This design was run with modified .lib files in place of the original ASAP7 PDK's. Gate delays, capacitances and power were changed (see the excerpt below), so these are not the results of the original ASAP7. The PDK's .lef, .gds and wire RC files are unchanged.

===== config.mk =====
export PLATFORM = asap7
export DESIGN_NAME = legv8_control_unit
export DESIGN_NICKNAME = d
export VERILOG_FILES = /design/src/rtl/legv8_pkg.sv /design/src/rtl/legv8_decoder.sv /design/src/rtl/legv8_control_unit.sv
export SDC_FILE = /design/constraint.sdc
export NUM_CORES = 1
export LEC_CHECK = 0
export BUFFER_PORTS_ARGS = -buffer_cell BUFx3_ASAP7_75t_R
export CAP_MARGIN = 10
export CORE_MARGIN = 1
export CORE_UTILIZATION = 55
export CORNER = TC
export DETAILED_ROUTE_END_ITERATION = 10
export PLACE_DENSITY = 0.84
export SETUP_SLACK_MARGIN = 20.0
export SKIP_CTS_REPAIR_TIMING = 1
export SLEW_MARGIN = 20
export SYNTH_ARGS = -nofsm -noshare
export SYNTH_HDL_FRONTEND = slang
export SYNTH_SLANG_ARGS = --single-unit
export TC_NLDM_LIB_FILES = /design/modified/asap7sc7p5t_AO_RVT_TT_nldm_211120.lib /design/modified/asap7sc7p5t_INVBUF_RVT_TT_nldm_220122.lib /design/modified/asap7sc7p5t_OA_RVT_TT_nldm_211120.lib /design/modified/asap7sc7p5t_SIMPLE_RVT_TT_nldm_211120.lib /design/modified/asap7sc7p5t_SEQ_RVT_TT_nldm_220123.lib

===== constraint.sdc =====
# times in ps, capacitances in fF
create_clock -name clock -period 565 [get_ports clock]
set_input_delay 0 -clock clock [delete_from_list [all_inputs] [get_ports clock]]
set_output_delay 0 -clock clock [all_outputs]
set_load 5 [all_outputs]

===== src/rtl/legv8_pkg.sv =====
// Shared definitions for the LEGv8 multi-cycle control unit.
//  - opcode constants (full-width and prefix forms)
//  - ALU function-select codes
//  - ControlWord field offsets and the NOP word
//  - FSM state encoding
//  - pack_cw(): assembles a ControlWord and keeps XZR from being written
package legv8_pkg;

    localparam logic [10:0] OP_ADD  = 11'b10001011000;
    localparam logic [10:0] OP_SUB  = 11'b11001011000;
    localparam logic [10:0] OP_AND  = 11'b10001010000;
    localparam logic [10:0] OP_ORR  = 11'b10101010000;
    localparam logic [10:0] OP_LDUR = 11'b11111000010;
    localparam logic [10:0] OP_STUR = 11'b11111000000;
    localparam logic [9:0]  OP_ADDI = 10'b1001000100;
    localparam logic [9:0]  OP_SUBI = 10'b1101000100;
    localparam logic [7:0]  OP_CBZ  = 8'b10110100;
    localparam logic [5:0]  OP_B    = 6'b000101;

    localparam logic [4:0] FS_ADD = 5'b01000;
    localparam logic [4:0] FS_SUB = 5'b01010;
    localparam logic [4:0] FS_AND = 5'b00000;
    localparam logic [4:0] FS_ORR = 5'b00100;

    // ControlWord = {SA,SB,DA,RegWrite,MemWrite,FS,Bsel,EN_Mem,EN_ALU}
    localparam int CW_SA_LSB  = 20;
    localparam int CW_SB_LSB  = 15;
    localparam int CW_DA_LSB  = 10;
    localparam int CW_RW_BIT  = 9;
    localparam int CW_MW_BIT  = 8;
    localparam int CW_FS_LSB  = 3;
    localparam int CW_BS_BIT  = 2;
    localparam int CW_MEM_BIT = 1;
    localparam int CW_ALU_BIT = 0;

    localparam logic [24:0] NOP_CW = 25'b0;
    localparam logic [4:0]  XZR    = 5'd31;

    typedef enum logic [1:0] {
        S_IDLE  = 2'd0,
        S_FETCH = 2'd1,
        S_EXEC  = 2'd2,
        S_HALT  = 2'd3
    } state_e;

    // Assemble a ControlWord; a write to X31 is suppressed because XZR is hard zero.
    function automatic logic [24:0] pack_cw(
        input logic [4:0] sa,
        input logic [4:0] sb,
        input logic [4:0] da,
        input logic       rw,
        input logic       mw,
        input logic [4:0] fs,
        input logic       bsel,
        input logic       en_mem,
        input logic       en_alu
    );
        logic rw_eff;
        rw_eff = rw & (da != XZR);
        return {sa, sb, da, rw_eff, mw, fs, bsel, en_mem, en_alu};
    endfunction

endpackage


===== src/rtl/legv8_decoder.sv =====
// Combinational LEGv8 instruction decoder.
// Ports:
//  ir_i          in  32  instruction word
//  cw_o          out 25  datapath ControlWord
//  constant_o    out 64  immediate for the datapath B input
//  is_b_o        out 1   unconditional branch
//  is_cbz_o      out 1   compare-and-branch-if-zero
//  is_halt_o     out 1   all-zero word
//  is_illegal_o  out 1   opcode not recognised
module legv8_decoder
    import legv8_pkg::*;
(
    input  logic [31:0] ir_i,
    output logic [24:0] cw_o,
    output logic [63:0] constant_o,
    output logic        is_b_o,
    output logic        is_cbz_o,
    output logic        is_halt_o,
    output logic        is_illegal_o
);

    logic [10:0] op_s;
    logic [4:0]  rd_s;
    logic [4:0]  rn_s;
    logic [4:0]  rm_s;
    logic [4:0]  fs_r_s;

    assign op_s = ir_i[31:21];
    assign rd_s = ir_i[4:0];
    assign rn_s = ir_i[9:5];
    assign rm_s = ir_i[20:16];

    // ALU function for the register-register group
    always_comb begin
        case (op_s)
            OP_ADD:  fs_r_s = FS_ADD;
            OP_SUB:  fs_r_s = FS_SUB;
            OP_AND:  fs_r_s = FS_AND;
            OP_ORR:  fs_r_s = FS_ORR;
            default: fs_r_s = FS_ADD;
        endcase
    end

    // Main decode; the all-zero HALT word is tested before any opcode match
    always_comb begin
        cw_o         = NOP_CW;
        constant_o   = 64'd0;
        is_b_o       = 1'b0;
        is_cbz_o     = 1'b0;
        is_halt_o    = 1'b0;
        is_illegal_o = 1'b0;
        if (ir_i == 32'h0000_0000) begin
            is_halt_o = 1'b1;
        end else if (op_s == OP_ADD || op_s == OP_SUB || op_s == OP_AND || op_s == OP_ORR) begin
            cw_o = pack_cw(rn_s, rm_s, rd_s, 1'b1, 1'b0, fs_r_s, 1'b0, 1'b0, 1'b1);
        end else if (ir_i[31:22] == OP_ADDI || ir_i[31:22] == OP_SUBI) begin
            cw_o = pack_cw(rn_s, 5'd0, rd_s, 1'b1, 1'b0,
                           (ir_i[31:22] == OP_SUBI) ? FS_SUB : FS_ADD, 1'b1, 1'b0, 1'b1);
            constant_o = {52'd0, ir_i[21:10]};
        end else if (op_s == OP_LDUR) begin
            cw_o = pack_cw(rn_s, 5'd0, rd_s, 1'b1, 1'b0, FS_ADD, 1'b1, 1'b1, 1'b0);
            constant_o = {{55{ir_i[20]}}, ir_i[20:12]};
        end else if (op_s == OP_STUR) begin
            // Rt travels on the SB bus as store data
            cw_o = pack_cw(rn_s, rd_s, 5'd0, 1'b0, 1'b1, FS_ADD, 1'b1, 1'b1, 1'b0);
            constant_o = {{55{ir_i[20]}}, ir_i[20:12]};
        end else if (ir_i[31:24] == OP_CBZ) begin
            // Rt + 0 through the ALU so the datapath raises Z when Rt is zero
            cw_o = pack_cw(rd_s, XZR, XZR, 1'b0, 1'b0, FS_ADD, 1'b1, 1'b0, 1'b1);
            is_cbz_o = 1'b1;
        end else if (ir_i[31:26] == OP_B) begin
            is_b_o = 1'b1;
        end else begin
            is_illegal_o = 1'b1;
        end
    end

endmodule


===== src/rtl/legv8_control_unit.sv =====
// Multi-cycle LEGv8 control unit: fetches from a combinational ROM,
// presents a registered ControlWord/constant for one S_EXEC cycle per
// instruction and sequences the PC (including B and CBZ).
// Ports:
//  clock        in  1     rising-edge clock
//  reset        in  1     asynchronous, active-low
//  run          in  1     1 = keep executing, 0 = stop after current instruction
//  instr_data   in  32    instruction at instr_addr
//  status       in  4     {V,C,N,Z} from the datapath
//  instr_addr   out PC_W  fetch byte address (= pc)
//  ControlWord  out 25    datapath control
//  constant     out 64    datapath immediate
//  pc           out PC_W  current PC
//  halted       out 1     in S_HALT
//  illegal      out 1     sticky undecodable-opcode flag
module legv8_control_unit
    import legv8_pkg::*;
#(
    parameter logic [63:0] RESET_PC = 64'd0,
    parameter int          PC_W     = 64
) (
    input  logic            clock,
    input  logic            reset,
    input  logic            run,
    input  logic [31:0]     instr_data,
    input  logic [3:0]      status,
    output logic [PC_W-1:0] instr_addr,
    output logic [24:0]     ControlWord,
    output logic [63:0]     constant,
    output logic [PC_W-1:0] pc,
    output logic            halted,
    output logic            illegal
);

    state_e          state_q, state_d;
    logic [PC_W-1:0] pc_q, pc_d;
    logic [PC_W-1:0] ipc_q, ipc_d;
    logic [31:0]     ir_q, ir_d;
    logic [24:0]     cw_q, cw_d;
    logic [63:0]     const_q, const_d;
    logic            halted_q, halted_d;
    logic            illegal_q, illegal_d;

    logic [31:0]     dec_ir_s;
    logic [24:0]     dec_cw_s;
    logic [63:0]     dec_const_s;
    logic            dec_b_s, dec_cbz_s, dec_halt_s, dec_illegal_s;
    logic [PC_W-1:0] b_off_s, cbz_off_s;
    logic            unused_status_s;

    assign unused_status_s = ^status[3:1];

    // In S_FETCH decode the incoming word so ControlWord can be registered
    // on the same edge that captures IR; in S_EXEC decode the held IR.
    assign dec_ir_s = (state_q == S_FETCH) ? instr_data : ir_q;

    legv8_decoder u_dec (
        .ir_i         (dec_ir_s),
        .cw_o         (dec_cw_s),
        .constant_o   (dec_const_s),
        .is_b_o       (dec_b_s),
        .is_cbz_o     (dec_cbz_s),
        .is_halt_o    (dec_halt_s),
        .is_illegal_o (dec_illegal_s)
    );

    assign b_off_s   = {{(PC_W-28){ir_q[25]}}, ir_q[25:0], 2'b00};
    assign cbz_off_s = {{(PC_W-21){ir_q[23]}}, ir_q[23:5], 2'b00};

    // Next-state, PC sequencing and output-register loads
    always_comb begin
        state_d   = state_q;
        pc_d      = pc_q;
        ipc_d     = ipc_q;
        ir_d      = ir_q;
        cw_d      = NOP_CW;
        const_d   = 64'd0;
        halted_d  = halted_q;
        illegal_d = illegal_q;
        case (state_q)
            S_IDLE: begin
                if (run) begin
                    state_d = S_FETCH;
                end else begin
                    state_d = S_IDLE;
                end
            end
            S_FETCH: begin
                ir_d    = instr_data;
                ipc_d   = pc_q;
                cw_d    = dec_cw_s;
                const_d = dec_const_s;
                state_d = S_EXEC;
            end
            S_EXEC: begin
                if (dec_b_s) begin
                    pc_d = ipc_q + b_off_s;
                end else if (dec_cbz_s && status[0]) begin
                    pc_d = ipc_q + cbz_off_s;
                end else begin
                    pc_d = pc_q + {{(PC_W-3){1'b0}}, 3'd4};
                end
                if (dec_halt_s || dec_illegal_s) begin
                    state_d   = S_HALT;
                    halted_d  = 1'b1;
                    illegal_d = illegal_q | dec_illegal_s;
                end else if (run) begin
                    state_d = S_FETCH;
                end else begin
                    state_d = S_IDLE;
                end
            end
            S_HALT: begin
                state_d = S_HALT;
            end
            default: begin
                state_d = S_IDLE;
            end
        endcase
    end

    // State and output registers with asynchronous active-low reset
    always_ff @(posedge clock or negedge reset) begin
        if (!reset) begin
            state_q   <= S_IDLE;
            pc_q      <= RESET_PC[PC_W-1:0];
            ipc_q     <= RESET_PC[PC_W-1:0];
            ir_q      <= 32'd0;
            cw_q      <= NOP_CW;
            const_q   <= 64'd0;
            halted_q  <= 1'b0;
            illegal_q <= 1'b0;
        end else begin
            state_q   <= state_d;
            pc_q      <= pc_d;
            ipc_q     <= ipc_d;
            ir_q      <= ir_d;
            cw_q      <= cw_d;
            const_q   <= const_d;
            halted_q  <= halted_d;
            illegal_q <= illegal_d;
        end
    end

    assign instr_addr  = pc_q;
    assign pc          = pc_q;
    assign ControlWord = cw_q;
    assign constant    = const_q;
    assign halted      = halted_q;
    assign illegal     = illegal_q;

endmodule


===== asap7_excerpts/config.mk =====
# From asap7/config.mk (excerpt)
# The design's config.mk overrides what is set with ?=.
export DONT_USE_CELLS          = *x1p*_ASAP7* *xp*_ASAP7*
export DONT_USE_CELLS          += SDF* ICG*
export IO_PLACER_H             ?= M4
export IO_PLACER_V             ?= M5
export MIN_ROUTING_LAYER       ?= M2
export MIN_CLK_ROUTING_LAYER   ?= M4
export MAX_ROUTING_LAYER       ?= M7

===== asap7_excerpts/tech.lef =====
# From asap7/lef/asap7_tech_1x_201209.lef (excerpt)
LAYER M1
  TYPE ROUTING ;
  DIRECTION VERTICAL ;
  PITCH 0.036 ;
  WIDTH 0.018 ;
END M1
LAYER M2
  TYPE ROUTING ;
  DIRECTION HORIZONTAL ;
  WIDTH 0.018 ;
  PITCH 0.045 0.036 ;
END M2
LAYER M3
  TYPE ROUTING ;
  DIRECTION VERTICAL ;
  PITCH 0.036 ;
  WIDTH 0.018 ;
END M3
LAYER M4
  TYPE ROUTING ;
  DIRECTION HORIZONTAL ;
  PITCH 0.048 ;
  WIDTH 0.024 ;
END M4
LAYER M5
  TYPE ROUTING ;
  DIRECTION VERTICAL ;
  PITCH 0.048 ;
  WIDTH 0.024 ;
END M5
LAYER M6
  TYPE ROUTING ;
  DIRECTION HORIZONTAL ;
  PITCH 0.064 ;
  WIDTH 0.032 ;
END M6
LAYER M7
  TYPE ROUTING ;
  DIRECTION VERTICAL ;
  PITCH 0.064 ;
  WIDTH 0.032 ;
  TYPE ROUTING ;
  DIRECTION VERTICAL ;
END M7
# From asap7/lef/asap7sc7p5t_28_R_1x_220121a.lef (excerpt)
SITE asap7sc7p5t
  CLASS CORE ;
  SIZE 0.054 BY 0.270 ;
END asap7sc7p5t

===== asap7_excerpts/setRC.tcl =====
# From asap7/setRC.tcl (excerpt)
# Resistance in kohm and capacitance in fF, per um of wire. Final timing uses extracted values instead.
set_layer_rc -layer M2 -resistance 4.62311E-02 -capacitance 1.84542E-01
set_layer_rc -layer M3 -resistance 3.63251E-02 -capacitance 1.53955E-01
set_layer_rc -layer M4 -resistance 2.03083E-02 -capacitance 1.89434E-01
set_layer_rc -layer M5 -resistance 1.93005E-02 -capacitance 1.71593E-01
set_layer_rc -layer M6 -resistance 1.18619E-02 -capacitance 1.76146E-01
set_layer_rc -layer M7 -resistance 1.25311E-02 -capacitance 1.47030E-01
set_wire_rc -signal -resistance 3.23151E-02 -capacitance 1.73323E-01
set_wire_rc -clock -resistance 5.13971E-02 -capacitance 1.44549E-01

===== asap7_excerpts/modified/cells.lib =====
/* modified .lib: these are not the original PDK's values */
/* Excerpt of the modified library that the flow read. It holds, for a selection of cell families,
   the type with the most total area after synthesis of run 1. It also covers part of the worst
   setup path after synthesis of run 1. Some of that path's arcs have their delay table, with only
   the index points near the path's slews and loads. Where several tables fit an arc's edges, the
   slowest sets its delay; tables that set no delay on this path are left out. Further tables are
   examples, with their first few index points only. All files have the units and conditions of the
   first. Everything else is left out. */
/* /design/modified/asap7sc7p5t_AO_RVT_TT_nldm_211120.lib (modified) */
library (asap7sc7p5t_AO_RVT_TT_nldm_211120) {
  delay_model : table_lookup;
  capacitive_load_unit (1,ff);
  leakage_power_unit : "1pW";
  time_unit : "1ps";
  voltage_unit : "1V";
  nom_voltage : 0.7;
  lu_table_template (delay_template_7x7_x1) {
    variable_1 : input_net_transition;
    variable_2 : total_output_net_capacitance;
  }
  cell (AO21x1_ASAP7_75t_R) {
    area : 0.08748;
    leakage_power () {
      value : 64.3065;
    }
    pin (Y) {
      direction : output;
      function : "(A1 * A2) + (B)";
      max_capacitance : 46.08;
    }
    pin (A1) {
      direction : input;
      capacitance : 0.695031;
      rise_capacitance : 0.695031;
      fall_capacitance : 0.684349;
    }
    pin (A2) {
      direction : input;
      capacitance : 0.712525;
      rise_capacitance : 0.712525;
      fall_capacitance : 0.712012;
    }
    pin (B) {
      direction : input;
      capacitance : 0.713421;
      rise_capacitance : 0.705637;
      fall_capacitance : 0.713421;
    }
  }
  cell (AO221x1_ASAP7_75t_R) {
    area : 0.1458;
    pin (Y) {
      direction : output;
      function : "(A1 * A2) + (B1 * B2) + (C)";
      max_capacitance : 46.08;
      timing () {
        related_pin : "C";
        timing_sense : positive_unate;
        timing_type : combinational;
        when : "(A1 * !A2 * B1 * !B2)";
        cell_fall (delay_template_7x7_x1) {
          index_1 ("10, 20");
          index_2 ("0.72, 1.44, 2.88");
          values ( \
            "29.9629, 33.4897, 39.3248", \
            "32.371, 35.914, 41.7399" \
          );
        }
      }
    }
    pin (A1) {
      direction : input;
      capacitance : 0.589888;
      rise_capacitance : 0.581151;
      fall_capacitance : 0.589888;
    }
    pin (A2) {
      direction : input;
      capacitance : 0.547007;
      rise_capacitance : 0.54424;
      fall_capacitance : 0.547007;
    }
    pin (B1) {
      direction : input;
      capacitance : 0.647295;
      rise_capacitance : 0.647056;
      fall_capacitance : 0.647295;
    }
    pin (B2) {
      direction : input;
      capacitance : 0.606193;
      rise_capacitance : 0.606193;
      fall_capacitance : 0.599256;
    }
    pin (C) {
      direction : input;
      capacitance : 0.602073;
      rise_capacitance : 0.594065;
      fall_capacitance : 0.602073;
    }
  }
}
/* /design/modified/asap7sc7p5t_INVBUF_RVT_TT_nldm_220122.lib (modified) */
library (asap7sc7p5t_INVBUF_RVT_TT_nldm_211120) {
  lu_table_template (delay_template_7x7_x1) {
    variable_1 : input_net_transition;
    variable_2 : total_output_net_capacitance;
  }
  power_lut_template (power_template_7x7_x1) {
    variable_1 : input_transition_time;
    variable_2 : total_output_net_capacitance;
  }
  cell (BUFx2_ASAP7_75t_R) {
    area : 0.0729;
    leakage_power () {
      value : 114.598;
    }
    pin (Y) {
      direction : output;
      function : "A";
      max_capacitance : 92.16;
      internal_power () {
        related_pin : "A";
        rise_power (power_template_7x7_x1) {
          index_1 ("5, 10");
          index_2 ("1.44, 2.88, 5.76");
          values ( \
            "0.135559, 0.142041, 0.147895", \
            "0.132715, 0.13866, 0.145289" \
          );
        }
      }
    }
    pin (A) {
      direction : input;
      capacitance : 0.523593;
      rise_capacitance : 0.523593;
      fall_capacitance : 0.523545;
    }
  }
  cell (BUFx6f_ASAP7_75t_R) {
    area : 0.1458;
    pin (Y) {
      direction : output;
      function : "A";
      max_capacitance : 184.32;
      timing () {
        related_pin : "A";
        timing_sense : positive_unate;
        timing_type : combinational;
        cell_fall (delay_template_7x7_x1) {
          index_1 ("10, 20, 40");
          index_2 ("2.88, 5.76, 11.52");
          values ( \
            "27.2361, 30.7017, 36.5035", \
            "32.741, 36.1575, 41.9599", \
            "42.0015, 45.5875, 51.5915" \
          );
        }
      }
    }
    pin (A) {
      direction : input;
      capacitance : 1.17881;
      rise_capacitance : 1.17766;
      fall_capacitance : 1.17881;
    }
  }
  cell (INVx1_ASAP7_75t_R) {
    area : 0.04374;
    leakage_power () {
      value : 37.8575;
    }
    pin (Y) {
      direction : output;
      function : "!A";
      max_capacitance : 46.08;
      timing () {
        related_pin : "A";
        timing_sense : negative_unate;
        timing_type : combinational;
        cell_rise (delay_template_7x7_x1) {
          index_1 ("5, 10, 20");
          index_2 ("0.72, 1.44, 2.88");
          values ( \
            "9.53187, 13.5809, 21.4942", \
            "12.0051, 16.0299, 23.8918", \
            "15.9986, 21.0707, 29.2071" \
          );
        }
      }
    }
    pin (A) {
      direction : input;
      capacitance : 0.657124;
      rise_capacitance : 0.657124;
      fall_capacitance : 0.656826;
    }
  }
}
/* /design/modified/asap7sc7p5t_OA_RVT_TT_nldm_211120.lib (modified) */
library (asap7sc7p5t_OA_RVT_TT_nldm_211120) {
  lu_table_template (delay_template_7x7_x1) {
    variable_1 : input_net_transition;
    variable_2 : total_output_net_capacitance;
  }
  cell (OA21x2_ASAP7_75t_R) {
    area : 0.10206;
    leakage_power () {
      value : 193.826;
    }
    pin (Y) {
      direction : output;
      function : "(A1 * B) + (A2 * B)";
      max_capacitance : 92.16;
      timing () {
        related_pin : "A2";
        timing_sense : positive_unate;
        timing_type : combinational;
        cell_fall (delay_template_7x7_x1) {
          index_1 ("5, 10, 20");
          index_2 ("1.44, 2.88");
          values ( \
            "29.212, 33.4596", \
            "30.8887, 35.1501", \
            "34.764, 39.0237" \
          );
        }
      }
    }
    pin (A1) {
      direction : input;
      capacitance : 0.610152;
      rise_capacitance : 0.601859;
      fall_capacitance : 0.610152;
    }
    pin (A2) {
      direction : input;
      capacitance : 0.64338;
      rise_capacitance : 0.642316;
      fall_capacitance : 0.64338;
    }
    pin (B) {
      direction : input;
      capacitance : 0.629919;
      rise_capacitance : 0.629919;
      fall_capacitance : 0.621622;
    }
  }
}
/* /design/modified/asap7sc7p5t_SIMPLE_RVT_TT_nldm_211120.lib (modified) */
library (asap7sc7p5t_SIMPLE_RVT_TT_nldm_211120) {
  lu_table_template (delay_template_7x7_x1) {
    variable_1 : input_net_transition;
    variable_2 : total_output_net_capacitance;
  }
  power_lut_template (power_template_7x7_x1) {
    variable_1 : input_transition_time;
    variable_2 : total_output_net_capacitance;
  }
  cell (AND2x2_ASAP7_75t_R) {
    area : 0.08748;
    leakage_power () {
      value : 113.837;
    }
    pin (Y) {
      direction : output;
      function : "(A * B)";
      max_capacitance : 92.16;
      timing () {
        related_pin : "A";
        timing_sense : positive_unate;
        timing_type : combinational;
        cell_rise (delay_template_7x7_x1) {
          index_1 ("5, 10, 20");
          index_2 ("1.44, 2.88");
          values ( \
            "17.267, 20.451", \
            "18.3433, 21.5178", \
            "20.3947, 23.5637" \
          );
        }
      }
    }
    pin (A) {
      direction : input;
      capacitance : 0.425327;
      rise_capacitance : 0.425327;
      fall_capacitance : 0.413691;
    }
    pin (B) {
      direction : input;
      capacitance : 0.463163;
      rise_capacitance : 0.462902;
      fall_capacitance : 0.463163;
    }
  }
  cell (MAJx2_ASAP7_75t_R) {
    area : 0.13122;
    leakage_power () {
      value : 106.186;
    }
    pin (Y) {
      direction : output;
      function : "(A * B) + (A * C) + (B * C)";
      max_capacitance : 92.16;
      timing () {
        related_pin : "A";
        timing_sense : positive_unate;
        timing_type : combinational;
        cell_rise (delay_template_7x7_x1) {
          index_1 ("5, 10");
          index_2 ("1.44, 2.88, 5.76");
          values ( \
            "18.9717, 22.3381, 28.0541", \
            "20.2631, 23.6228, 29.3386" \
          );
        }
      }
    }
    pin (A) {
      direction : input;
      capacitance : 0.663356;
      rise_capacitance : 0.662952;
      fall_capacitance : 0.663356;
    }
    pin (B) {
      direction : input;
      capacitance : 1.25176;
      rise_capacitance : 1.24183;
      fall_capacitance : 1.25176;
    }
    pin (C) {
      direction : input;
      capacitance : 1.0645;
      rise_capacitance : 1.0645;
      fall_capacitance : 1.06358;
    }
  }
  cell (NAND2x1_ASAP7_75t_R) {
    area : 0.08748;
    leakage_power () {
      value : 50.1795;
    }
    pin (Y) {
      direction : output;
      function : "(!A) + (!B)";
      max_capacitance : 46.08;
      timing () {
        related_pin : "A";
        timing_sense : negative_unate;
        timing_type : combinational;
        cell_rise (delay_template_7x7_x1) {
          index_1 ("5, 10");
          index_2 ("0.72, 1.44");
          values ( \
            "14.0091, 18.0108", \
            "16.3249, 20.4579" \
          );
        }
      }
    }
    pin (A) {
      direction : input;
      capacitance : 1.22783;
      rise_capacitance : 1.22783;
      fall_capacitance : 1.18292;
    }
    pin (B) {
      direction : input;
      capacitance : 1.22801;
      rise_capacitance : 1.22617;
      fall_capacitance : 1.22801;
    }
  }
  cell (NOR2x1_ASAP7_75t_R) {
    area : 0.08748;
    leakage_power () {
      value : 51.6996;
    }
    pin (Y) {
      direction : output;
      function : "(!A * !B)";
      max_capacitance : 46.08;
      timing () {
        related_pin : "A";
        timing_sense : negative_unate;
        timing_type : combinational;
        cell_rise (delay_template_7x7_x1) {
          index_1 ("5, 10");
          index_2 ("0.72, 1.44, 2.88");
          values ( \
            "10.1608, 13.2324, 19.2834", \
            "11.8069, 14.9027, 20.9853" \
          );
        }
      }
    }
    pin (A) {
      direction : input;
      capacitance : 1.12152;
      rise_capacitance : 1.07939;
      fall_capacitance : 1.12152;
    }
    pin (B) {
      direction : input;
      capacitance : 1.13924;
      rise_capacitance : 1.13924;
      fall_capacitance : 1.13648;
    }
  }
  cell (OR3x1_ASAP7_75t_R) {
    area : 0.08748;
    leakage_power () {
      value : 113.604;
    }
    pin (Y) {
      direction : output;
      function : "(A) + (B) + (C)";
      max_capacitance : 46.08;
      timing () {
        related_pin : "C";
        timing_sense : positive_unate;
        timing_type : combinational;
        cell_fall (delay_template_7x7_x1) {
          index_1 ("40, 80");
          index_2 ("0.72, 1.44, 2.88");
          values ( \
            "51.2301, 56.5621, 65.333", \
            "58.9926, 64.5511, 73.6266" \
          );
        }
      }
    }
    pin (A) {
      direction : input;
      capacitance : 0.668405;
      rise_capacitance : 0.668405;
      fall_capacitance : 0.666036;
    }
    pin (B) {
      direction : input;
      capacitance : 0.62496;
      rise_capacitance : 0.61217;
      fall_capacitance : 0.62496;
    }
    pin (C) {
      direction : input;
      capacitance : 0.625283;
      rise_capacitance : 0.611299;
      fall_capacitance : 0.625283;
    }
  }
  cell (OR4x1_ASAP7_75t_R) {
    area : 0.10206;
    pin (Y) {
      direction : output;
      function : "(A) + (B) + (C) + (D)";
      max_capacitance : 46.08;
      timing () {
        related_pin : "A";
        timing_sense : positive_unate;
        timing_type : combinational;
        cell_fall (delay_template_7x7_x1) {
          index_1 ("5, 10, 20");
          index_2 ("0.72, 1.44, 2.88");
          values ( \
            "46.6851, 52.6876, 62.358", \
            "47.8403, 53.8227, 63.5403", \
            "51.2657, 57.2614, 66.9404" \
          );
        }
      }
    }
    pin (A) {
      direction : input;
      capacitance : 0.673678;
      rise_capacitance : 0.673678;
      fall_capacitance : 0.669523;
    }
    pin (B) {
      direction : input;
      capacitance : 0.623596;
      rise_capacitance : 0.611414;
      fall_capacitance : 0.623596;
    }
    pin (C) {
      direction : input;
      capacitance : 0.618988;
      rise_capacitance : 0.606843;
      fall_capacitance : 0.618988;
    }
    pin (D) {
      direction : input;
      capacitance : 0.640972;
      rise_capacitance : 0.626915;
      fall_capacitance : 0.640972;
    }
  }
  cell (OR5x2_ASAP7_75t_R) {
    area : 0.13122;
    pin (Y) {
      direction : output;
      function : "(A) + (B) + (C) + (D) + (E)";
      max_capacitance : 92.16;
      timing () {
        related_pin : "D";
        timing_sense : positive_unate;
        timing_type : combinational;
        cell_fall (delay_template_7x7_x1) {
          index_1 ("20, 40");
          index_2 ("1.44, 2.88, 5.76, 11.52");
          values ( \
            "85.4804, 93.1426, 105.038, 124.097", \
            "90.6437, 98.2798, 110.266, 129.3" \
          );
        }
      }
    }
    pin (A) {
      direction : input;
      capacitance : 0.584329;
      rise_capacitance : 0.584329;
      fall_capacitance : 0.581906;
    }
    pin (B) {
      direction : input;
      capacitance : 0.53051;
      rise_capacitance : 0.517417;
      fall_capacitance : 0.53051;
    }
    pin (C) {
      direction : input;
      capacitance : 0.528426;
      rise_capacitance : 0.515103;
      fall_capacitance : 0.528426;
    }
    pin (D) {
      direction : input;
      capacitance : 0.530142;
      rise_capacitance : 0.515912;
      fall_capacitance : 0.530142;
    }
    pin (E) {
      direction : input;
      capacitance : 0.571998;
      rise_capacitance : 0.556754;
      fall_capacitance : 0.571998;
    }
  }
  cell (TIEHIx1_ASAP7_75t_R) {
    area : 0.04374;
    leakage_power () {
      value : 0.832991;
    }
    pin (H) {
      direction : output;
      function : "1";
    }
  }
  cell (XNOR2x2_ASAP7_75t_R) {
    area : 0.16038;
    leakage_power () {
      value : 229.441;
    }
    pin (Y) {
      direction : output;
      function : "(A * B) + (!A * !B)";
      max_capacitance : 92.16;
      timing () {
        related_pin : "A";
        timing_sense : positive_unate;
        timing_type : combinational;
        when : "B";
        cell_rise (delay_template_7x7_x1) {
          index_1 ("5, 10");
          index_2 ("1.44, 2.88");
          values ( \
            "20.78, 24.287", \
            "21.8756, 25.3821" \
          );
        }
      }
      internal_power () {
        related_pin : "B";
        when : "!A";
        rise_power (power_template_7x7_x1) {
          index_1 ("5, 10");
          index_2 ("1.44, 2.88, 5.76");
          values ( \
            "0.470103, 0.477628, 0.485022", \
            "0.466303, 0.473515, 0.480638" \
          );
        }
      }
    }
    pin (A) {
      direction : input;
      capacitance : 1.27418;
      rise_capacitance : 1.26859;
      fall_capacitance : 1.27418;
    }
    pin (B) {
      direction : input;
      capacitance : 1.23186;
      rise_capacitance : 1.23186;
      fall_capacitance : 1.09486;
    }
  }
}
/* /design/modified/asap7sc7p5t_SEQ_RVT_TT_nldm_220123.lib (modified) */
library (asap7sc7p5t_SEQ_RVT_TT_nldm_220123) {
  lu_table_template (delay_template_7x7) {
    variable_1 : input_net_transition;
    variable_2 : total_output_net_capacitance;
  }
  power_lut_template (passive_power_template_7x1) {
    variable_1 : input_transition_time;
  }
  cell (DFFASRHQNx1_ASAP7_75t_R) {
    area : 0.37908;
    leakage_power () {
      value : 199.103;
    }
    pin (QN) {
      direction : output;
      function : "IQN";
      max_capacitance : 46.08;
      timing () {
        related_pin : "CLK";
        timing_sense : non_unate;
        timing_type : rising_edge;
        cell_fall (delay_template_7x7) {
          index_1 ("5, 10");
          index_2 ("0.72, 1.44");
          values ( \
            "47.6078, 52.901", \
            "49.1653, 54.4707" \
          );
        }
      }
    }
    pin (CLK) {
      direction : input;
      capacitance : 0.532334;
      rise_capacitance : 0.532334;
      fall_capacitance : 0.53026;
      internal_power () {
        when : "(!D * !RESETN * !SETN * !QN)";
        rise_power (passive_power_template_7x1) {
          index_1 ("5, 10, 20");
          values ( \
            "0.349788, 0.345981, 0.339589" \
          );
        }
      }
    }
    pin (D) {
      direction : input;
      capacitance : 0.645931;
      rise_capacitance : 0.645931;
      fall_capacitance : 0.642568;
    }
    pin (RESETN) {
      direction : input;
      capacitance : 0.850758;
      rise_capacitance : 0.850758;
      fall_capacitance : 0.847923;
    }
    pin (SETN) {
      direction : input;
      capacitance : 1.24137;
      rise_capacitance : 1.23883;
      fall_capacitance : 1.24137;
    }
    ff (IQN,IQNN) {
      clear : "!SETN";
      clocked_on : "CLK";
      next_state : "!D";
      preset : "!RESETN";
    }
  }
}

(results with the modified .lib)
# == After elaboration in Yosys (flattened, before gate mapping) ==
# Index checks and enable logic that the tools add are counted.
# word_totals
ff_bits,253
word_cells,77
input_bits,39
# classes
muxes,42
n_reduce_logical,9
n_bitwise,1
n_addsub,3
eq_ne,14
# ops
cell,count
2-to-1 mux 64 bit,8
2-to-1 mux 25 bit,7
adder 64 bit,2
== test 11 bit (second input constant),6
adder 64 x 3 -> 64 bit (second input constant),1
logical NOT 32 bit,1
2-to-1 mux 32 bit,1
2-to-1 mux 1 bit,22
== test 10 bit (second input constant),2
one-hot mux 4 bit (3 select lines),1
== test 8 bit (second input constant),1
one-hot mux 2 bit (4 select lines),1
== test 6 x 3 -> 1 bit (second input constant),1
logical OR 1 bit,5
!= test 5 bit (second input constant),1
== test 2 bit (second input constant),2
2-to-1 mux 2 bit,2
== test 2 x 1 -> 1 bit (second input constant),1
logical NOT 2 bit,1
AND reduction 2 bit,1
logical AND 1 bit,1
bitwise OR 1 bit,1

# == Longest topological paths before layout ==
# Gate-level depths: netlist of run 1.
# logic_depth
ltp_word,13
mapped_depth,13

# == Hierarchy ==
# A second synthesis of run 1 with hierarchy kept.
# unflattened
cells_unflattened,2664
area_unflattened_um2,335.952
# by_module_without_submodules
mod,n_inst,cells_each,area_each_um2,seq_area_each_um2
legv8_control_unit,1,2525,323.749,95.907
legv8_decoder,1,139,12.203,0.000

# == Least setup slack after synthesis of run 1 ==
# Ideal clock, no wire load.
# synth_path
kind,reg2reg
startpoint,register pc_q[9] (netlist: instr_addr[9])
endpoint,register pc_q[53] (netlist: instr_addr[53])
setup_ps,7.8
t_arrival_ps,637.4
path_buffers,1
path_stages_with_launch,11
path_slack_ps,-80.2
path_cell_list,DFFASRHQNx1 > BUFx6f > OR4x1 > OR5x2 > OR4x2 > OR4x1 > OR3x1 > OA211x2 > OA21x2 > OA211x2 > AO221x1
# synth_via
elab_chain_len,3
# synth_rtl
item,line,rtl
from (decl),legv8_control_unit.sv:36,"logic [PC_W-1:0] pc_q, pc_d;"
from (signal assigned),legv8_control_unit.sv:126,pc_q <= RESET_PC[PC_W-1:0];
from (signal assigned),legv8_control_unit.sv:135,pc_q <= pc_d;
adder 64 x 3 -> 64 bit,legv8_control_unit.sv:101,"pc_d = pc_q + {{(PC_W-3){1'b0}}, 3'd4};"
2-to-1 mux 64 bit,legv8_control_unit.sv:98,end else if (dec_cbz_s && status[0]) begin
2-to-1 mux 64 bit,legv8_control_unit.sv:96,if (dec_b_s) begin
# No other way between the ends.
# A chain may end at the register's enable or synchronous reset.

# == Worst setup path in the final report of run 1 ==
# Ends and elaborated chain as after synthesis.

# == The excerpt's cells in the synthesized netlist of run 1 ==
# synth_cells_by_type
cell_type,count,area_um2
DFFASRHQNx1,200,75.816
XNOR2x2,164,26.302
BUFx2,344,25.078
NAND2x1,235,20.558
OA21x2,199,20.310
AO21x1,196,17.146
OR3x1,122,10.673
OR4x1,95,9.696
AND2x2,109,9.535
INVx1,175,7.654
AO221x1,35,5.103
NOR2x1,36,3.149
MAJx2,17,2.231
BUFx6f,1,0.146
OR5x2,1,0.131
TIEHIx1,1,0.044
other types (31),759,96.403
total,2689,329.975

# == Slew, load and delay along the worst setup path after synthesis of run 1 ==
# Ideal clock, no wire load.
# synth_path_start
kind,reg2reg
launch_clock_arrival_ps,0.0
# synth_arcs
cell_type,pins,edge_in_out,input_slew_ps,fanout,output_load_fF,cell_delay_ps,out_arrival_ps
DFFASRHQNx1,CLK -> QN,rise -> fall,0.0,1,1.18,49.4,49.4
BUFx6f,A -> Y,fall -> fall,23.1,6,5.14,36.9,86.3
OR4x1,A -> Y,fall -> fall,16.7,4,2.38,62.5,148.8
OR5x2,D -> Y,fall -> fall,37.7,5,4.44,104.2,252.9
OR4x2,C -> Y,fall -> fall,46.0,8,5.64,94.9,347.9
OR4x1,B -> Y,fall -> fall,47.5,4,3.67,84.3,432.2
OR3x1,C -> Y,fall -> fall,50.3,2,0.94,54.9,487.0
OA211x2,B -> Y,fall -> fall,20.7,1,0.64,47.0,534.0
OA21x2,A2 -> Y,fall -> fall,15.8,1,0.43,30.1,564.1
OA211x2,B -> Y,fall -> fall,9.8,1,0.60,42.3,606.5
AO221x1,C -> Y,fall -> fall,15.6,1,0.64,30.9,637.4
# synth_capture
t_arrival_ps,637.4
t_required_ps,557.2
path_slack_ps,-80.2

(results with the modified .lib)
==> results of run 1 <==
how the worst max path moves through the flow:
stage               cells past startpoint  slack [ps]              to           start
floorplan                              10         -79  instr_addr[53]   instr_addr[9]
global placement                        9         -29  instr_addr[53]  instr_addr[20]
detailed placement                      9         -27  instr_addr[53]  instr_addr[20]
CTS                                     9         -41  instr_addr[53]  instr_addr[20]
global route                            9         -45  instr_addr[53]   instr_addr[9]
finish                                  9         -46  instr_addr[53]   instr_addr[9]
registers in the layout, summed over array words and instances (netlist names):
signal and count:
constant 13, ControlWord 23, instr_addr 64, ir_q 32
illegal 1, halted 1, ipc_q 64, state_q 2
kinds of logic (layout without fill, tap and decap cells):
group,after synthesis,in the layout,share of synthesized area
XOR/XNOR,260,260,0.126
AND/OR/NAND/NOR,903,903,0.258
flip-flops,200,200,0.230
adder cells (fa/ha/maj),19,19,0.00800
buffers and inverters,522,884,0.100
AO/OA/AOI/OAI,783,783,0.278
other,2,202,0.000265
layer usage:
layer	vias up	part of all wire
M4	554	0.17
M1	10400	-
M3	3700	0.50
M5	10	0.056
M6	0	0.00094
M7	-	0
M2	16200	0.27
per-stage QoR:
step / utilization / cell area [sq um] / total power [mW] / hold slack [ps] / TNS, ps
6_report: 0.661 / 393 / 0.796 / 0.00737 / -582
5_1_grt: 0.661 / 393 / 0.813 / 4.76 / -604
4_1_cts: 0.624 / 371 / 0.783 / -126 / -1045
3_5_place_dp: 0.608 / 362 / 0.359 / 24.7 / -515
3_3_place_gp: 0.608 / 362 / 0.359 / 25.5 / -176
2_1_floorplan: - / 340 / 0.342 / -19.3 / -324
placed cells by master, fill, tap and decap left out, drive strengths merged, types with 3 or more instances in the layout:
cell,instances
AOI21,36
OR4,96
AO32,15
OR5,47
OAI21,63
AO211,7
OA22,24
TIEHI,200
AO221,35
NOR3,14
AO222,3
XOR2,96
OA31,10
AO31,5
AOI22,19
CKINVDC,9
INV,184
BUF,691
OA211,70
AND2,109
AND5,15
NOR2,36
OA21,199
AO21,196
MAJ,17
XNOR2,164
OR2,79
OAI22,16
AND3,54
AOI221,9
NAND3,8
OR3,122
AOI211,26
DFFASRHQN,200
AND4,88
OA222,8
NAND2,235
AO22,38
worst min-delay path: stages:
cell and delay, ps:
BUFx2_ASAP7_75t_R 20, BUFx2_ASAP7_75t_R 26, BUFx2_ASAP7_75t_R 28, BUFx10_ASAP7_75t_R 35, BUFx8_ASAP7_75t_R 60
power breakdown:
group,internal [mW],switching (mW)
clock network,0.186,0.250
logic,0.0121,0.0294
registers,0.318,0
total,0.516,0.279
layout make-up:
| cell class | count | area, sq um | share of cell area |
|---|---|---|---|
| multi-input cells | 1965 | 221 | 0.564 |
| tie cells | 202 | 8.84 | 0.0225 |
| clock buffers | 17 | 5.31 | 0.0135 |
| clock inverters | 15 | 4.16 | 0.0106 |
| repair buffers | 674 | 63.6 | 0.162 |
| flip-flops and latches | 200 | 75.8 | 0.193 |
| inverters | 176 | 7.93 | 0.0202 |
| well taps | 180 | 5.25 | 0.0134 |
| repair inverters | 2 | 0.204 | 0.000520 |
==> impl_metrics.xml, run 1 <==
<?xml version="1.0" encoding="UTF-8"?>
<metrics>
  <group name="status">
    <metric name="outcome" unit="">finished, violations left</metric>
    <metric name="violations_in_the_final_reports" unit="">setup timing</metric>
  </group>
  <group name="route">
    <metric name="routed_wire_length_per_instance" unit="um">3.12</metric>
    <metric name="avgViaCountPerCell" unit="">9.00</metric>
    <metric name="drt_pass1_iterations" unit="">4</metric>
    <metric name="drc_errors" unit="">0</metric>
    <metric name="wirelength_m2" unit="mm">2.90</metric>
    <metric name="m4_routed_wl" unit="mm">1.83</metric>
    <metric name="antenna_left" unit="">0</metric>
    <metric name="routed_wire_length" unit="mm">10.7</metric>
    <metric name="routed-wl-m3" unit="mm">5.36</metric>
    <metric name="detailroute.via_count" unit="">30900</metric>
    <metric name="drc_violation_total_after_the_first_tritonroute_iteration" unit="">926</metric>
  </group>
  <group name="timing">
    <metric name="slew_violations" unit="">0</metric>
    <metric name="report.final.hold_viol_count" unit="">0</metric>
    <metric name="final-setup-viol-count" unit="">26</metric>
    <metric name="max_clock_freq" unit="GHz">1.64</metric>
    <metric name="worst_slew_margin_rel" unit="">0.331</metric>
    <metric name="rsz0062_at_grt" unit="">yes</metric>
    <metric name="worst-slew-pin-transition" unit="ps">214</metric>
    <metric name="setup_ws_post_layout" unit="ps">-45.7</metric>
    <metric name="period_share" unit="">1.08</metric>
    <metric name="clock_skew" unit="ps">17.0</metric>
    <metric name="post-route-min-period" unit="ps">611</metric>
  </group>
  <group name="clocking">
    <metric name="tritoncts" unit="">built</metric>
    <metric name="worst_setup_hold_path_clk_slew" unit="ps">30</metric>
    <metric name="tritoncts.num_buffers" unit="">17</metric>
    <metric name="clock_tree.buffer_depth" unit="">2</metric>
    <metric name="cts_sinks" unit="">200</metric>
    <metric name="cts-htree-levels" unit="">4</metric>
    <metric name="clk_root_buffer_cell" unit="">BUFx8_ASAP7_75t_R</metric>
    <metric name="worstSkewPairLatency" unit="ps">146</metric>
  </group>
  <group name="floorplan">
    <metric name="fp.dieW" unit="um">26.5</metric>
    <metric name="placement_rows" unit="">90</metric>
    <metric name="die_height" unit="um">26.5</metric>
    <metric name="placeableCoreArea" unit="sq um">594</metric>
    <metric name="io-pin-count" unit="">258</metric>
    <metric name="die-area" unit="sq um">702</metric>
    <metric name="initial_util" unit="">0.555</metric>
  </group>
  <group name="pwr">
    <metric name="total_leakage_power" unit="nW">386</metric>
    <metric name="pwr_density_cell" unit="nW/um^2">2030</metric>
    <metric name="vdd_ir_drop_max" unit="V">0.00202</metric>
  </group>
  <group name="critical_path">
    <metric name="critical_path.max_fanout" unit="">4</metric>
    <metric name="critPathLaunchType" unit="">flop</metric>
    <metric name="critical_path_arrival" unit="ps">740</metric>
    <metric name="reg2reg_to" unit="">instr_addr[53]</metric>
    <metric name="cp-end-kind" unit="">flop</metric>
    <metric name="required" unit="ps">694</metric>
    <metric name="timing.critical_path.cells" unit="">OR4x1, OR5x2, OR4x2, OR4x1, OR3x1, OA211x2, OA21x2, OA211x2, AO221x1</metric>
    <metric name="worstPathBufferInverterCount" unit="">0</metric>
    <metric name="regToRegSetupSlack" unit="ps">-46</metric>
    <metric name="rr_worst_depth" unit="">9</metric>
    <metric name="rr_startpoint" unit="">instr_addr[9]</metric>
    <metric name="critical-path-top-delay-family" unit="">simple AND/OR/NAND/NOR gates</metric>
    <metric name="criticalPathCategory" unit="">reg2reg</metric>
    <metric name="crit_slowest_cell" unit="">OR5x2_ASAP7_75t_R</metric>
    <metric name="timing.critical_path.slowest_cell_delay" unit="ps">100</metric>
  </group>
  <group name="logic_synthesis">
    <metric name="synth.most_common_cell" unit="">BUFx2_ASAP7_75t_R</metric>
    <metric name="postSynthRegisterBits" unit="">200</metric>
    <metric name="synth_seq_area_share" unit="">0.230</metric>
    <metric name="netlist_top_cells_count" unit="">BUFx2_ASAP7_75t_R (344), NAND2x1_ASAP7_75t_R (235), DFFASRHQNx1_ASAP7_75t_R (200)</metric>
    <metric name="synth.top_cells.by_area" unit="">DFFASRHQNx1_ASAP7_75t_R (23%), XNOR2x2_ASAP7_75t_R (8.0%), BUFx2_ASAP7_75t_R (7.6%)</metric>
    <metric name="ys_warn_count" unit="">1</metric>
    <metric name="synth_flop_cell" unit="">DFFASRHQNx1_ASAP7_75t_R</metric>
    <metric name="synthesized_cell_area" unit="sq um">330</metric>
    <metric name="asyncSetResetFlopFracSynth" unit="">1.00</metric>
    <metric name="netlist_instances" unit="">2689</metric>
    <metric name="synth_top_cell_by_area" unit="">DFFASRHQNx1_ASAP7_75t_R</metric>
    <metric name="share_of_the_synthesized_area_in_the_top_cell_type" unit="">0.230</metric>
    <metric name="yosysUniqueCellTypes" unit="">47</metric>
    <metric name="synth_area_per_cell" unit="sq um">0.123</metric>
  </group>
  <group name="grt">
    <metric name="gr-usage-m3" unit="">0.344</metric>
    <metric name="grt_util_all_layers" unit="">0.164</metric>
    <metric name="globalRoute.totalOverflow" unit="">0</metric>
    <metric name="global_route_wire_length_before_repair" unit="mm">14.4</metric>
    <metric name="via_count_of_the_first_global_routing_pass" unit="">25200</metric>
    <metric name="fraction_of_m4_tracks_used_by_global_routing" unit="">0.0549</metric>
    <metric name="grt_busiest_layer" unit="">M2</metric>
    <metric name="grt_max_degree" unit="">70</metric>
    <metric name="global_route.usage.m2" unit="">0.345</metric>
  </group>
  <group name="place">
    <metric name="placed_cells_incl_taps" unit="">3188</metric>
    <metric name="detailedPlace.worstSlack" unit="ps">-27.0</metric>
    <metric name="port_buffers" unit="">252</metric>
    <metric name="place.gp.congestion" unit="">0.706</metric>
    <metric name="place.detailed.hpwl" unit="mm">7.82</metric>
  </group>
  <group name="finish">
    <metric name="fillCellCount" unit="">2652</metric>
    <metric name="layout.nets" unit="">3279</metric>
    <metric name="syn2layout_area_growth" unit="%">19.0</metric>
    <metric name="drive_above_1_share" unit="">0.469</metric>
    <metric name="insertedDiodeCount" unit="">0</metric>
    <metric name="fin_cells" unit="">3431</metric>
  </group>
  <group name="worst_hold_path">
    <metric name="worst_hold_path_type" unit="">in2async</metric>
  </group>
  <group name="flow_run">
    <metric name="cap_violations" unit="">0</metric>
  </group>
</metrics>
(Power assumes the default switching activity.)
==> inputs of run 2 (changes only) <==
==> constraint.sdc (replaced) <==
# times in ps, capacitances in fF
create_clock -name clock -period 515 [get_ports clock]
set_input_delay 0 -clock clock [delete_from_list [all_inputs] [get_ports clock]]
set_output_delay 0 -clock clock [all_outputs]
set_load 5 [all_outputs]
(results with the modified .lib)
==> run 2 against run 1 <==
Against the previous run:
- the run still ends with setup timing unresolved
- non-clock buffer count is 239 higher
- maximum frequency is 0.32% lower
- setup slack worse by 52 ps
- sequential power grew 9.4%
- routed wire length is 9.3% higher
- clock-buffer cell count stayed put
- clock power up 15%
- critical path type unchanged
- largest power group unchanged
- highest routed layer unchanged
==> impl_metrics.xml, run 2 (same netlist as run 1, synthesis figures left out) <==
<?xml version="1.0" encoding="UTF-8"?>
<metrics>
  <group name="status">
    <metric name="outcome" unit="">finished, violations left</metric>
    <metric name="violations_in_the_final_reports" unit="">setup timing</metric>
  </group>
  <group name="timing">
    <metric name="max_clock_freq" unit="GHz">1.63</metric>
    <metric name="fin_setup_tns" unit="ps">-4034</metric>
    <metric name="rsz0062_at_grt" unit="">yes</metric>
    <metric name="report.final.hold_viol_count" unit="">0</metric>
    <metric name="post-route-min-period" unit="ps">613</metric>
    <metric name="worst_slew_margin_rel" unit="">0.287</metric>
    <metric name="setup_ws_post_layout" unit="ps">-97.7</metric>
    <metric name="slew_violations" unit="">0</metric>
    <metric name="clock_skew" unit="ps">24.2</metric>
    <metric name="worst-slew-pin-transition" unit="ps">228</metric>
    <metric name="fin_hold_ws" unit="ps">4.32</metric>
    <metric name="final-setup-viol-count" unit="">98</metric>
    <metric name="period_share" unit="">1.19</metric>
  </group>
  <group name="route">
    <metric name="routed_wire_length" unit="mm">11.7</metric>
    <metric name="antenna_left" unit="">0</metric>
    <metric name="drc_violation_total_after_the_first_tritonroute_iteration" unit="">919</metric>
    <metric name="drt_pass1_iterations" unit="">5</metric>
    <metric name="avgViaCountPerCell" unit="">8.92</metric>
    <metric name="detailroute.via_count" unit="">32800</metric>
    <metric name="drc_errors" unit="">0</metric>
    <metric name="routed_wire_length_per_instance" unit="um">3.18</metric>
  </group>
  <group name="clocking">
    <metric name="worstSkewPairLatency" unit="ps">151</metric>
    <metric name="tritoncts.num_buffers" unit="">17</metric>
    <metric name="cts-htree-levels" unit="">4</metric>
    <metric name="clk_root_buffer_cell" unit="">BUFx8_ASAP7_75t_R</metric>
    <metric name="tritoncts" unit="">built</metric>
    <metric name="clock_tree.buffer_depth" unit="">2</metric>
    <metric name="worst_setup_hold_path_clk_slew" unit="ps">36</metric>
    <metric name="cts_sinks" unit="">200</metric>
  </group>
  <group name="pwr">
    <metric name="total_leakage_power" unit="nW">441</metric>
    <metric name="vdd_ir_drop_max" unit="V">0.00232</metric>
    <metric name="switching_power" unit="uW">324</metric>
    <metric name="intPower" unit="uW">572</metric>
    <metric name="swShare" unit="">0.361</metric>
    <metric name="seq_power_share" unit="">0.388</metric>
    <metric name="comb_power_share" unit="">0.052</metric>
    <metric name="design_power_total" unit="uW">897</metric>
    <metric name="pwr_density_cell" unit="nW/um^2">2140</metric>
    <metric name="p_clk_frac" unit="">0.560</metric>
  </group>
  <group name="finish">
    <metric name="syn2layout_area_growth" unit="%">27.3</metric>
    <metric name="multiInputGateArea" unit="sq um">224</metric>
    <metric name="drive_above_1_share" unit="">0.510</metric>
    <metric name="layout.nets" unit="">3523</metric>
    <metric name="insertedDiodeCount" unit="">0</metric>
    <metric name="ff_latch_area" unit="sq um">75.8</metric>
    <metric name="fillCellCount" unit="">2537</metric>
    <metric name="layout_commonest_cell" unit="">BUFx3_ASAP7_75t_R</metric>
    <metric name="most-common-layout-cells" unit="">BUFx3_ASAP7_75t_R (669), NAND2x1_ASAP7_75t_R (231), DFFASRHQNx1_ASAP7_75t_R (200), TIEHIx1_ASAP7_75t_R (200), OA21x2_ASAP7_75t_R (199)</metric>
  </group>
  <group name="place">
    <metric name="place.gp.congestion" unit="">0.714</metric>
    <metric name="detailedPlace.worstSlack" unit="ps">-77.6</metric>
    <metric name="port_buffers" unit="">252</metric>
    <metric name="place.detailed.hpwl" unit="mm">8.38</metric>
  </group>
  <group name="floorplan">
    <metric name="placement_rows" unit="">90</metric>
    <metric name="die_height" unit="um">26.5</metric>
    <metric name="fp.dieW" unit="um">26.5</metric>
    <metric name="initial_util" unit="">0.555</metric>
    <metric name="placeableCoreArea" unit="sq um">594</metric>
    <metric name="io-pin-count" unit="">258</metric>
    <metric name="die-area" unit="sq um">702</metric>
  </group>
  <group name="grt">
    <metric name="grt_max_degree" unit="">63</metric>
    <metric name="grt_util_all_layers" unit="">0.173</metric>
    <metric name="globalRoute.totalOverflow" unit="">0</metric>
    <metric name="global_route_wire_length_before_repair" unit="mm">15.2</metric>
    <metric name="via_count_of_the_first_global_routing_pass" unit="">27100</metric>
  </group>
  <group name="flow_run">
    <metric name="cap_violations" unit="">0</metric>
  </group>
  <group name="critical_path">
    <metric name="critPathLaunchType" unit="">flop</metric>
    <metric name="criticalPathCategory" unit="">reg2reg</metric>
    <metric name="required" unit="ps">646</metric>
    <metric name="critical_path.max_fanout" unit="">3</metric>
    <metric name="cp-end-kind" unit="">flop</metric>
    <metric name="regToRegSetupSlack" unit="ps">-98</metric>
    <metric name="critical_path_arrival" unit="ps">743</metric>
  </group>
  <group name="worst_hold_path">
    <metric name="worst_hold_path_type" unit="">in2reg</metric>
  </group>
</metrics>
run 2: metrics by stage:
step	area [sq um]	util	instances
3_3_place_gp	385	0.648	3433
5_1_grt	420	0.706	3675
4_1_cts	396	0.665	3465
3_5_place_dp	385	0.648	3433
6_report	420	0.706	3675
2_1_floorplan	345	-	2889
run 2: cell type report:
cell class | count | area share
Inverter | 176 | 0.0194
Tie cell | 202 | 0.0210
Tap cell | 180 | 0.0125
Clock inverter | 15 | 0.0116
Sequential cell | 200 | 0.181
Timing Repair inverter | 5 | 0.00132
Clock buffer | 17 | 0.0126
Timing Repair Buffer | 913 | 0.208
Multi-Input combinational cell | 1967 | 0.532
run 2: worst paths after layout:
kind | from | endpoint | depth (start not counted)
max reg2reg | instr_addr[12] | instr_addr[53] | 9
min reg2reg | illegal | illegal | 1
max in group asynchronous | reset | ipc_q[6] | 9
min in group asynchronous | reset | ir_q[19] | 5
min | instr_data[7] | ir_q[7] | 6
max | instr_addr[12] | instr_addr[53] | 9
run 2: critical path, stage by stage (launching register included):
cell and delay (ps):
DFFASRHQNx1_ASAP7_75t_R 61, OR4x1_ASAP7_75t_R 65, OR5x2_ASAP7_75t_R 101, OR4x2_ASAP7_75t_R 82, OR4x1_ASAP7_75t_R 74, OR3x1_ASAP7_75t_R 56, OA211x2_ASAP7_75t_R 49, OA21x2_ASAP7_75t_R 31
OA211x2_ASAP7_75t_R 43, AO221x1_ASAP7_75t_R 32
run 2: power groups by stage:
stage	sequential (mW)	combinational, mW	clock [mW]
finish	0.348	0.0466	0.502
global placement	0.362	0.0319	0
floorplan	0.362	0.0135	0
global route	0.348	0.0490	0.516
detailed placement	0.362	0.0321	0
CTS	0.349	0.0321	0.498
run 2: layer usage:
layer | global-route usage | routed length, um | vias to the layer above
M1 | - | - | 10900
M2 | 0.358 | 2980 | 16900
M3 | 0.360 | 5780 | 4195
M4 | 0.0597 | 2090 | 742
M5 | 0.0643 | 813 | 31
M6 | 0 | 25 | 0
M7 | 0 | 0 | -
==> inputs of run 3 (changes only) <==
--- a/config.mk
+++ b/config.mk
@@ -5,13 +5,14 @@
 export SDC_FILE = /design/constraint.sdc
 export NUM_CORES = 1
 export LEC_CHECK = 0
+export ABC_AREA = 1
 export BUFFER_PORTS_ARGS = -buffer_cell BUFx3_ASAP7_75t_R
-export CAP_MARGIN = 10
+export CAP_MARGIN = 40
 export CORE_MARGIN = 1
-export CORE_UTILIZATION = 55
+export CORE_UTILIZATION = 56
 export CORNER = TC
 export DETAILED_ROUTE_END_ITERATION = 10
-export PLACE_DENSITY = 0.84
+export PLACE_DENSITY = 0.85
 export SETUP_SLACK_MARGIN = 20.0
 export SKIP_CTS_REPAIR_TIMING = 1
 export SLEW_MARGIN = 20
(results with the modified .lib)
==> run 3 against run 2 <==
Against the previous run:
- the flow finishes with violations (hold timing)
- maximum frequency up 21%
- synthesized area rose by 4.0%
- flip-flop and latch count did not move
- highest routed layer unchanged
- register-to-register slack gained 110 ps
- critical endpoint is now instr_addr[35]
- utilization shrank 5.1 points
- setup slack better by 110 ps
==> impl_metrics.xml, run 3 <==
<?xml version="1.0" encoding="UTF-8"?>
<metrics>
  <group name="logic_synthesis">
    <metric name="share_of_the_synthesized_area_in_the_top_cell_type" unit="">0.221</metric>
    <metric name="ys_warn_count" unit="">1</metric>
    <metric name="netlist_top_cells_count" unit="">AND2x2_ASAP7_75t_R (427), AO21x1_ASAP7_75t_R (402), INVx1_ASAP7_75t_R (376)</metric>
    <metric name="synthesized_cell_area" unit="sq um">343</metric>
    <metric name="synth_seq_area_share" unit="">0.221</metric>
    <metric name="synth_flop_cell" unit="">DFFASRHQNx1_ASAP7_75t_R</metric>
    <metric name="synth.most_common_cell" unit="">AND2x2_ASAP7_75t_R</metric>
    <metric name="netlist_instances" unit="">3043</metric>
    <metric name="synth.top_cells.by_area" unit="">DFFASRHQNx1_ASAP7_75t_R (22%), AND2x2_ASAP7_75t_R (11%), AO21x1_ASAP7_75t_R (10%)</metric>
    <metric name="asyncSetResetFlopFracSynth" unit="">1.00</metric>
    <metric name="synth_area_per_cell" unit="sq um">0.113</metric>
    <metric name="postSynthRegisterBits" unit="">200</metric>
    <metric name="yosysUniqueCellTypes" unit="">45</metric>
    <metric name="synth_top_cell_by_area" unit="">DFFASRHQNx1_ASAP7_75t_R</metric>
  </group>
  <group name="finish">
    <metric name="layout.core_utilization" unit="">0.655</metric>
    <metric name="fin_cells" unit="">3711</metric>
    <metric name="layout_commonest_cell" unit="">AND2x2_ASAP7_75t_R</metric>
    <metric name="fillCellCount" unit="">2867</metric>
    <metric name="postLayoutCellArea" unit="sq um">397</metric>
    <metric name="layout.nets" unit="">3557</metric>
    <metric name="ff_latch_area" unit="sq um">75.8</metric>
    <metric name="syn2layout_area_growth" unit="%">15.8</metric>
    <metric name="insertedDiodeCount" unit="">0</metric>
    <metric name="drive_above_1_share" unit="">0.389</metric>
    <metric name="multiInputGateArea" unit="sq um">230</metric>
    <metric name="most-common-layout-cells" unit="">AND2x2_ASAP7_75t_R (427), AO21x1_ASAP7_75t_R (399), INVx1_ASAP7_75t_R (361)</metric>
  </group>
  <group name="pwr">
    <metric name="design_power_total" unit="mW">1.09</metric>
    <metric name="swShare" unit="">0.378</metric>
    <metric name="comb_power_share" unit="">0.163</metric>
    <metric name="total_leakage_power" unit="nW">341</metric>
    <metric name="pwr_density_cell" unit="nW/um^2">2750</metric>
    <metric name="intPower" unit="uW">680</metric>
    <metric name="switching_power" unit="uW">414</metric>
    <metric name="seq_power_share" unit="">0.373</metric>
    <metric name="vdd_ir_drop_max" unit="V">0.00268</metric>
    <metric name="p_clk_frac" unit="">0.464</metric>
  </group>
  <group name="timing">
    <metric name="rsz0062_at_grt" unit="">yes</metric>
    <metric name="fin_hold_ws" unit="ps">-0.870</metric>
    <metric name="setup_ws_post_layout" unit="ps">10.7</metric>
    <metric name="final-setup-viol-count" unit="">0</metric>
    <metric name="clock_skew" unit="ps">26.8</metric>
    <metric name="max_clock_freq" unit="GHz">1.98</metric>
    <metric name="post-route-min-period" unit="ps">504</metric>
    <metric name="report.final.hold_viol_count" unit="">1</metric>
    <metric name="fin_setup_tns" unit="ps">0</metric>
    <metric name="worst_slew_margin_rel" unit="">0.203</metric>
    <metric name="period_share" unit="">0.979</metric>
    <metric name="slew_violations" unit="">0</metric>
    <metric name="worst-slew-pin-transition" unit="ps">255</metric>
  </group>
  <group name="clocking">
    <metric name="cts-htree-levels" unit="">4</metric>
    <metric name="cts_sinks" unit="">200</metric>
    <metric name="tritoncts.num_buffers" unit="">17</metric>
    <metric name="clk_root_buffer_cell" unit="">BUFx8_ASAP7_75t_R</metric>
    <metric name="clock_tree.buffer_depth" unit="">2</metric>
    <metric name="tritoncts" unit="">built</metric>
    <metric name="worst_setup_hold_path_clk_slew" unit="ps">35</metric>
    <metric name="worstSkewPairLatency" unit="ps">152</metric>
  </group>
  <group name="floorplan">
    <metric name="placement_rows" unit="">91</metric>
    <metric name="die-area" unit="sq um">716</metric>
    <metric name="fp.dieW" unit="um">26.8</metric>
    <metric name="die_height" unit="um">26.8</metric>
    <metric name="initial_util" unit="">0.566</metric>
    <metric name="io-pin-count" unit="">258</metric>
    <metric name="placeableCoreArea" unit="sq um">606</metric>
  </group>
  <group name="critical_path">
    <metric name="critPathLaunchType" unit="">flop</metric>
    <metric name="cp-end-kind" unit="">flop</metric>
    <metric name="timing.critical_path.cells" unit="">INVx2, BUFx3, AND3x1, AO21x1, INVx2, AND2x2, AND3x1, BUFx10, AO21x1, AOI21x1, NOR2x1, AOI21x1</metric>
    <metric name="timing.critical_path.slowest_cell_delay" unit="ps">81</metric>
    <metric name="critical-path-top-delay-family" unit="">buffers and inverters</metric>
    <metric name="criticalPathCategory" unit="">reg2reg</metric>
    <metric name="critical_path_arrival" unit="ps">619</metric>
    <metric name="required" unit="ps">629</metric>
    <metric name="crit_slowest_cell" unit="">DFFASRHQNx1_ASAP7_75t_R</metric>
    <metric name="critical_path.max_fanout" unit="">45</metric>
    <metric name="worstPathBufferInverterCount" unit="">4</metric>
  </group>
  <group name="flow_run">
    <metric name="cap_violations" unit="">0</metric>
  </group>
  <group name="route">
    <metric name="antenna_left" unit="">0</metric>
    <metric name="drc_violation_total_after_the_first_tritonroute_iteration" unit="">781</metric>
    <metric name="wirelength_m2" unit="mm">2.96</metric>
    <metric name="routed-wl-m3" unit="mm">5.52</metric>
    <metric name="m4_routed_wl" unit="mm">1.72</metric>
    <metric name="drc_errors" unit="">0</metric>
    <metric name="detailroute.via_count" unit="">30100</metric>
    <metric name="avgViaCountPerCell" unit="">8.11</metric>
    <metric name="routed_wire_length" unit="mm">10.8</metric>
    <metric name="routed_wire_length_per_instance" unit="um">2.92</metric>
    <metric name="drt_pass1_iterations" unit="">6</metric>
  </group>
  <group name="status">
    <metric name="violations_in_the_final_reports" unit="">hold timing</metric>
    <metric name="outcome" unit="">finished, violations left</metric>
  </group>
  <group name="place">
    <metric name="port_buffers" unit="">252</metric>
    <metric name="place.detailed.hpwl" unit="mm">8.23</metric>
    <metric name="postPlaceCellArea" unit="sq um">368</metric>
    <metric name="placed_cells_incl_taps" unit="">3499</metric>
    <metric name="place.gp.congestion" unit="">0.700</metric>
    <metric name="detailedPlace.worstSlack" unit="ps">-6.91</metric>
  </group>
  <group name="grt">
    <metric name="globalRoute.totalOverflow" unit="">0</metric>
    <metric name="grt_max_degree" unit="">76</metric>
    <metric name="global_route_wire_length_before_repair" unit="mm">14.5</metric>
    <metric name="grt_util_all_layers" unit="">0.167</metric>
    <metric name="via_count_of_the_first_global_routing_pass" unit="">25200</metric>
  </group>
  <group name="worst_hold_path">
    <metric name="worst_hold_path_type" unit="">in2async</metric>
  </group>
</metrics>
[run 3: changes by cell type in the layout (fill, tap and decap cells not counted), sizes merged, moves of 88 or more]
cell | previous run | this run
NOR2 | 36 | 230
AO21 | 196 | 402
AND3 | 56 | 184
OR4 | 96 | 0
AND2 | 109 | 428
AOI21 | 36 | 285
XNOR2 | 164 | 31
NAND2 | 235 | 76
INV | 185 | 394
OR3 | 122 | 3
OA21 | 199 | 111
BUF | 930 | 523
[run 3: final timing paths]
path | startpoint | endpoint | slack [ps] | cells after the start
hold / removal | reset | instr_addr[13] | -0.9 | 5
setup / recovery | state_q[0] | instr_addr[35] | 11 | 12
min in group clock | instr_data[21] | ir_q[21] | 7 | 7
hold reg to reg | instr_addr[13] | instr_addr[13] | 53 | 1
max in group asynchronous | reset | instr_addr[9] | 403 | 5
setup reg to reg | state_q[0] | instr_addr[35] | 11 | 12
[run 3: tightest hold or removal path, delay by kind of cell]
kind	cells	cell delay, ps
buffers and inverters	5	182
[run 3: cells by family (layout without fill, tap and decap cells)]
logic type | after synthesis | count (layout) | share of synthesized area
AO/OA/AOI/OAI | 1010 | 1010 | 0.313
XOR/XNOR | 207 | 207 | 0.0968
adder cells (fa/ha/maj) | 22 | 22 | 0.00884
buffers and inverters | 646 | 930 | 0.112
flip-flops | 200 | 200 | 0.221
other | 2 | 202 | 0.000255
AND/OR/NAND/NOR | 956 | 958 | 0.248
[run 3: final cells by class]
type                       count  share of cell area
multi-input combinational   2197               0.579
sequential                   200               0.191
timing repair buffer         506               0.123
inverter                     390              0.0446
tie                          202              0.0222
clock buffer                  17              0.0134
tap                          182              0.0134
clock inverter                15              0.0133
timing repair inverter         2            0.000440
[run 3: power by group through the flow]
stage	combinational (mW)	sequential, mW	clock [mW]
6_report	0.178	0.408	0.507
5_1_grt	0.184	0.408	0.523
3_3_place_gp	0.152	0.422	0
2_1_floorplan	0.124	0.418	0
3_5_place_dp	0.153	0.422	0
4_1_cts	0.153	0.408	0.504
[run 3: per-layer routing]
metal | vias to the layer above | track usage | share of wire
M1 | 10600 | - | -
M2 | 15900 | 0.342 | 0.27
M3 | 3101 | 0.363 | 0.51
M4 | 442 | 0.0521 | 0.16
M5 | 4 | 0.0532 | 0.057
M6 | 0 | 0 | 0.00065
M7 | - | 0 | 0
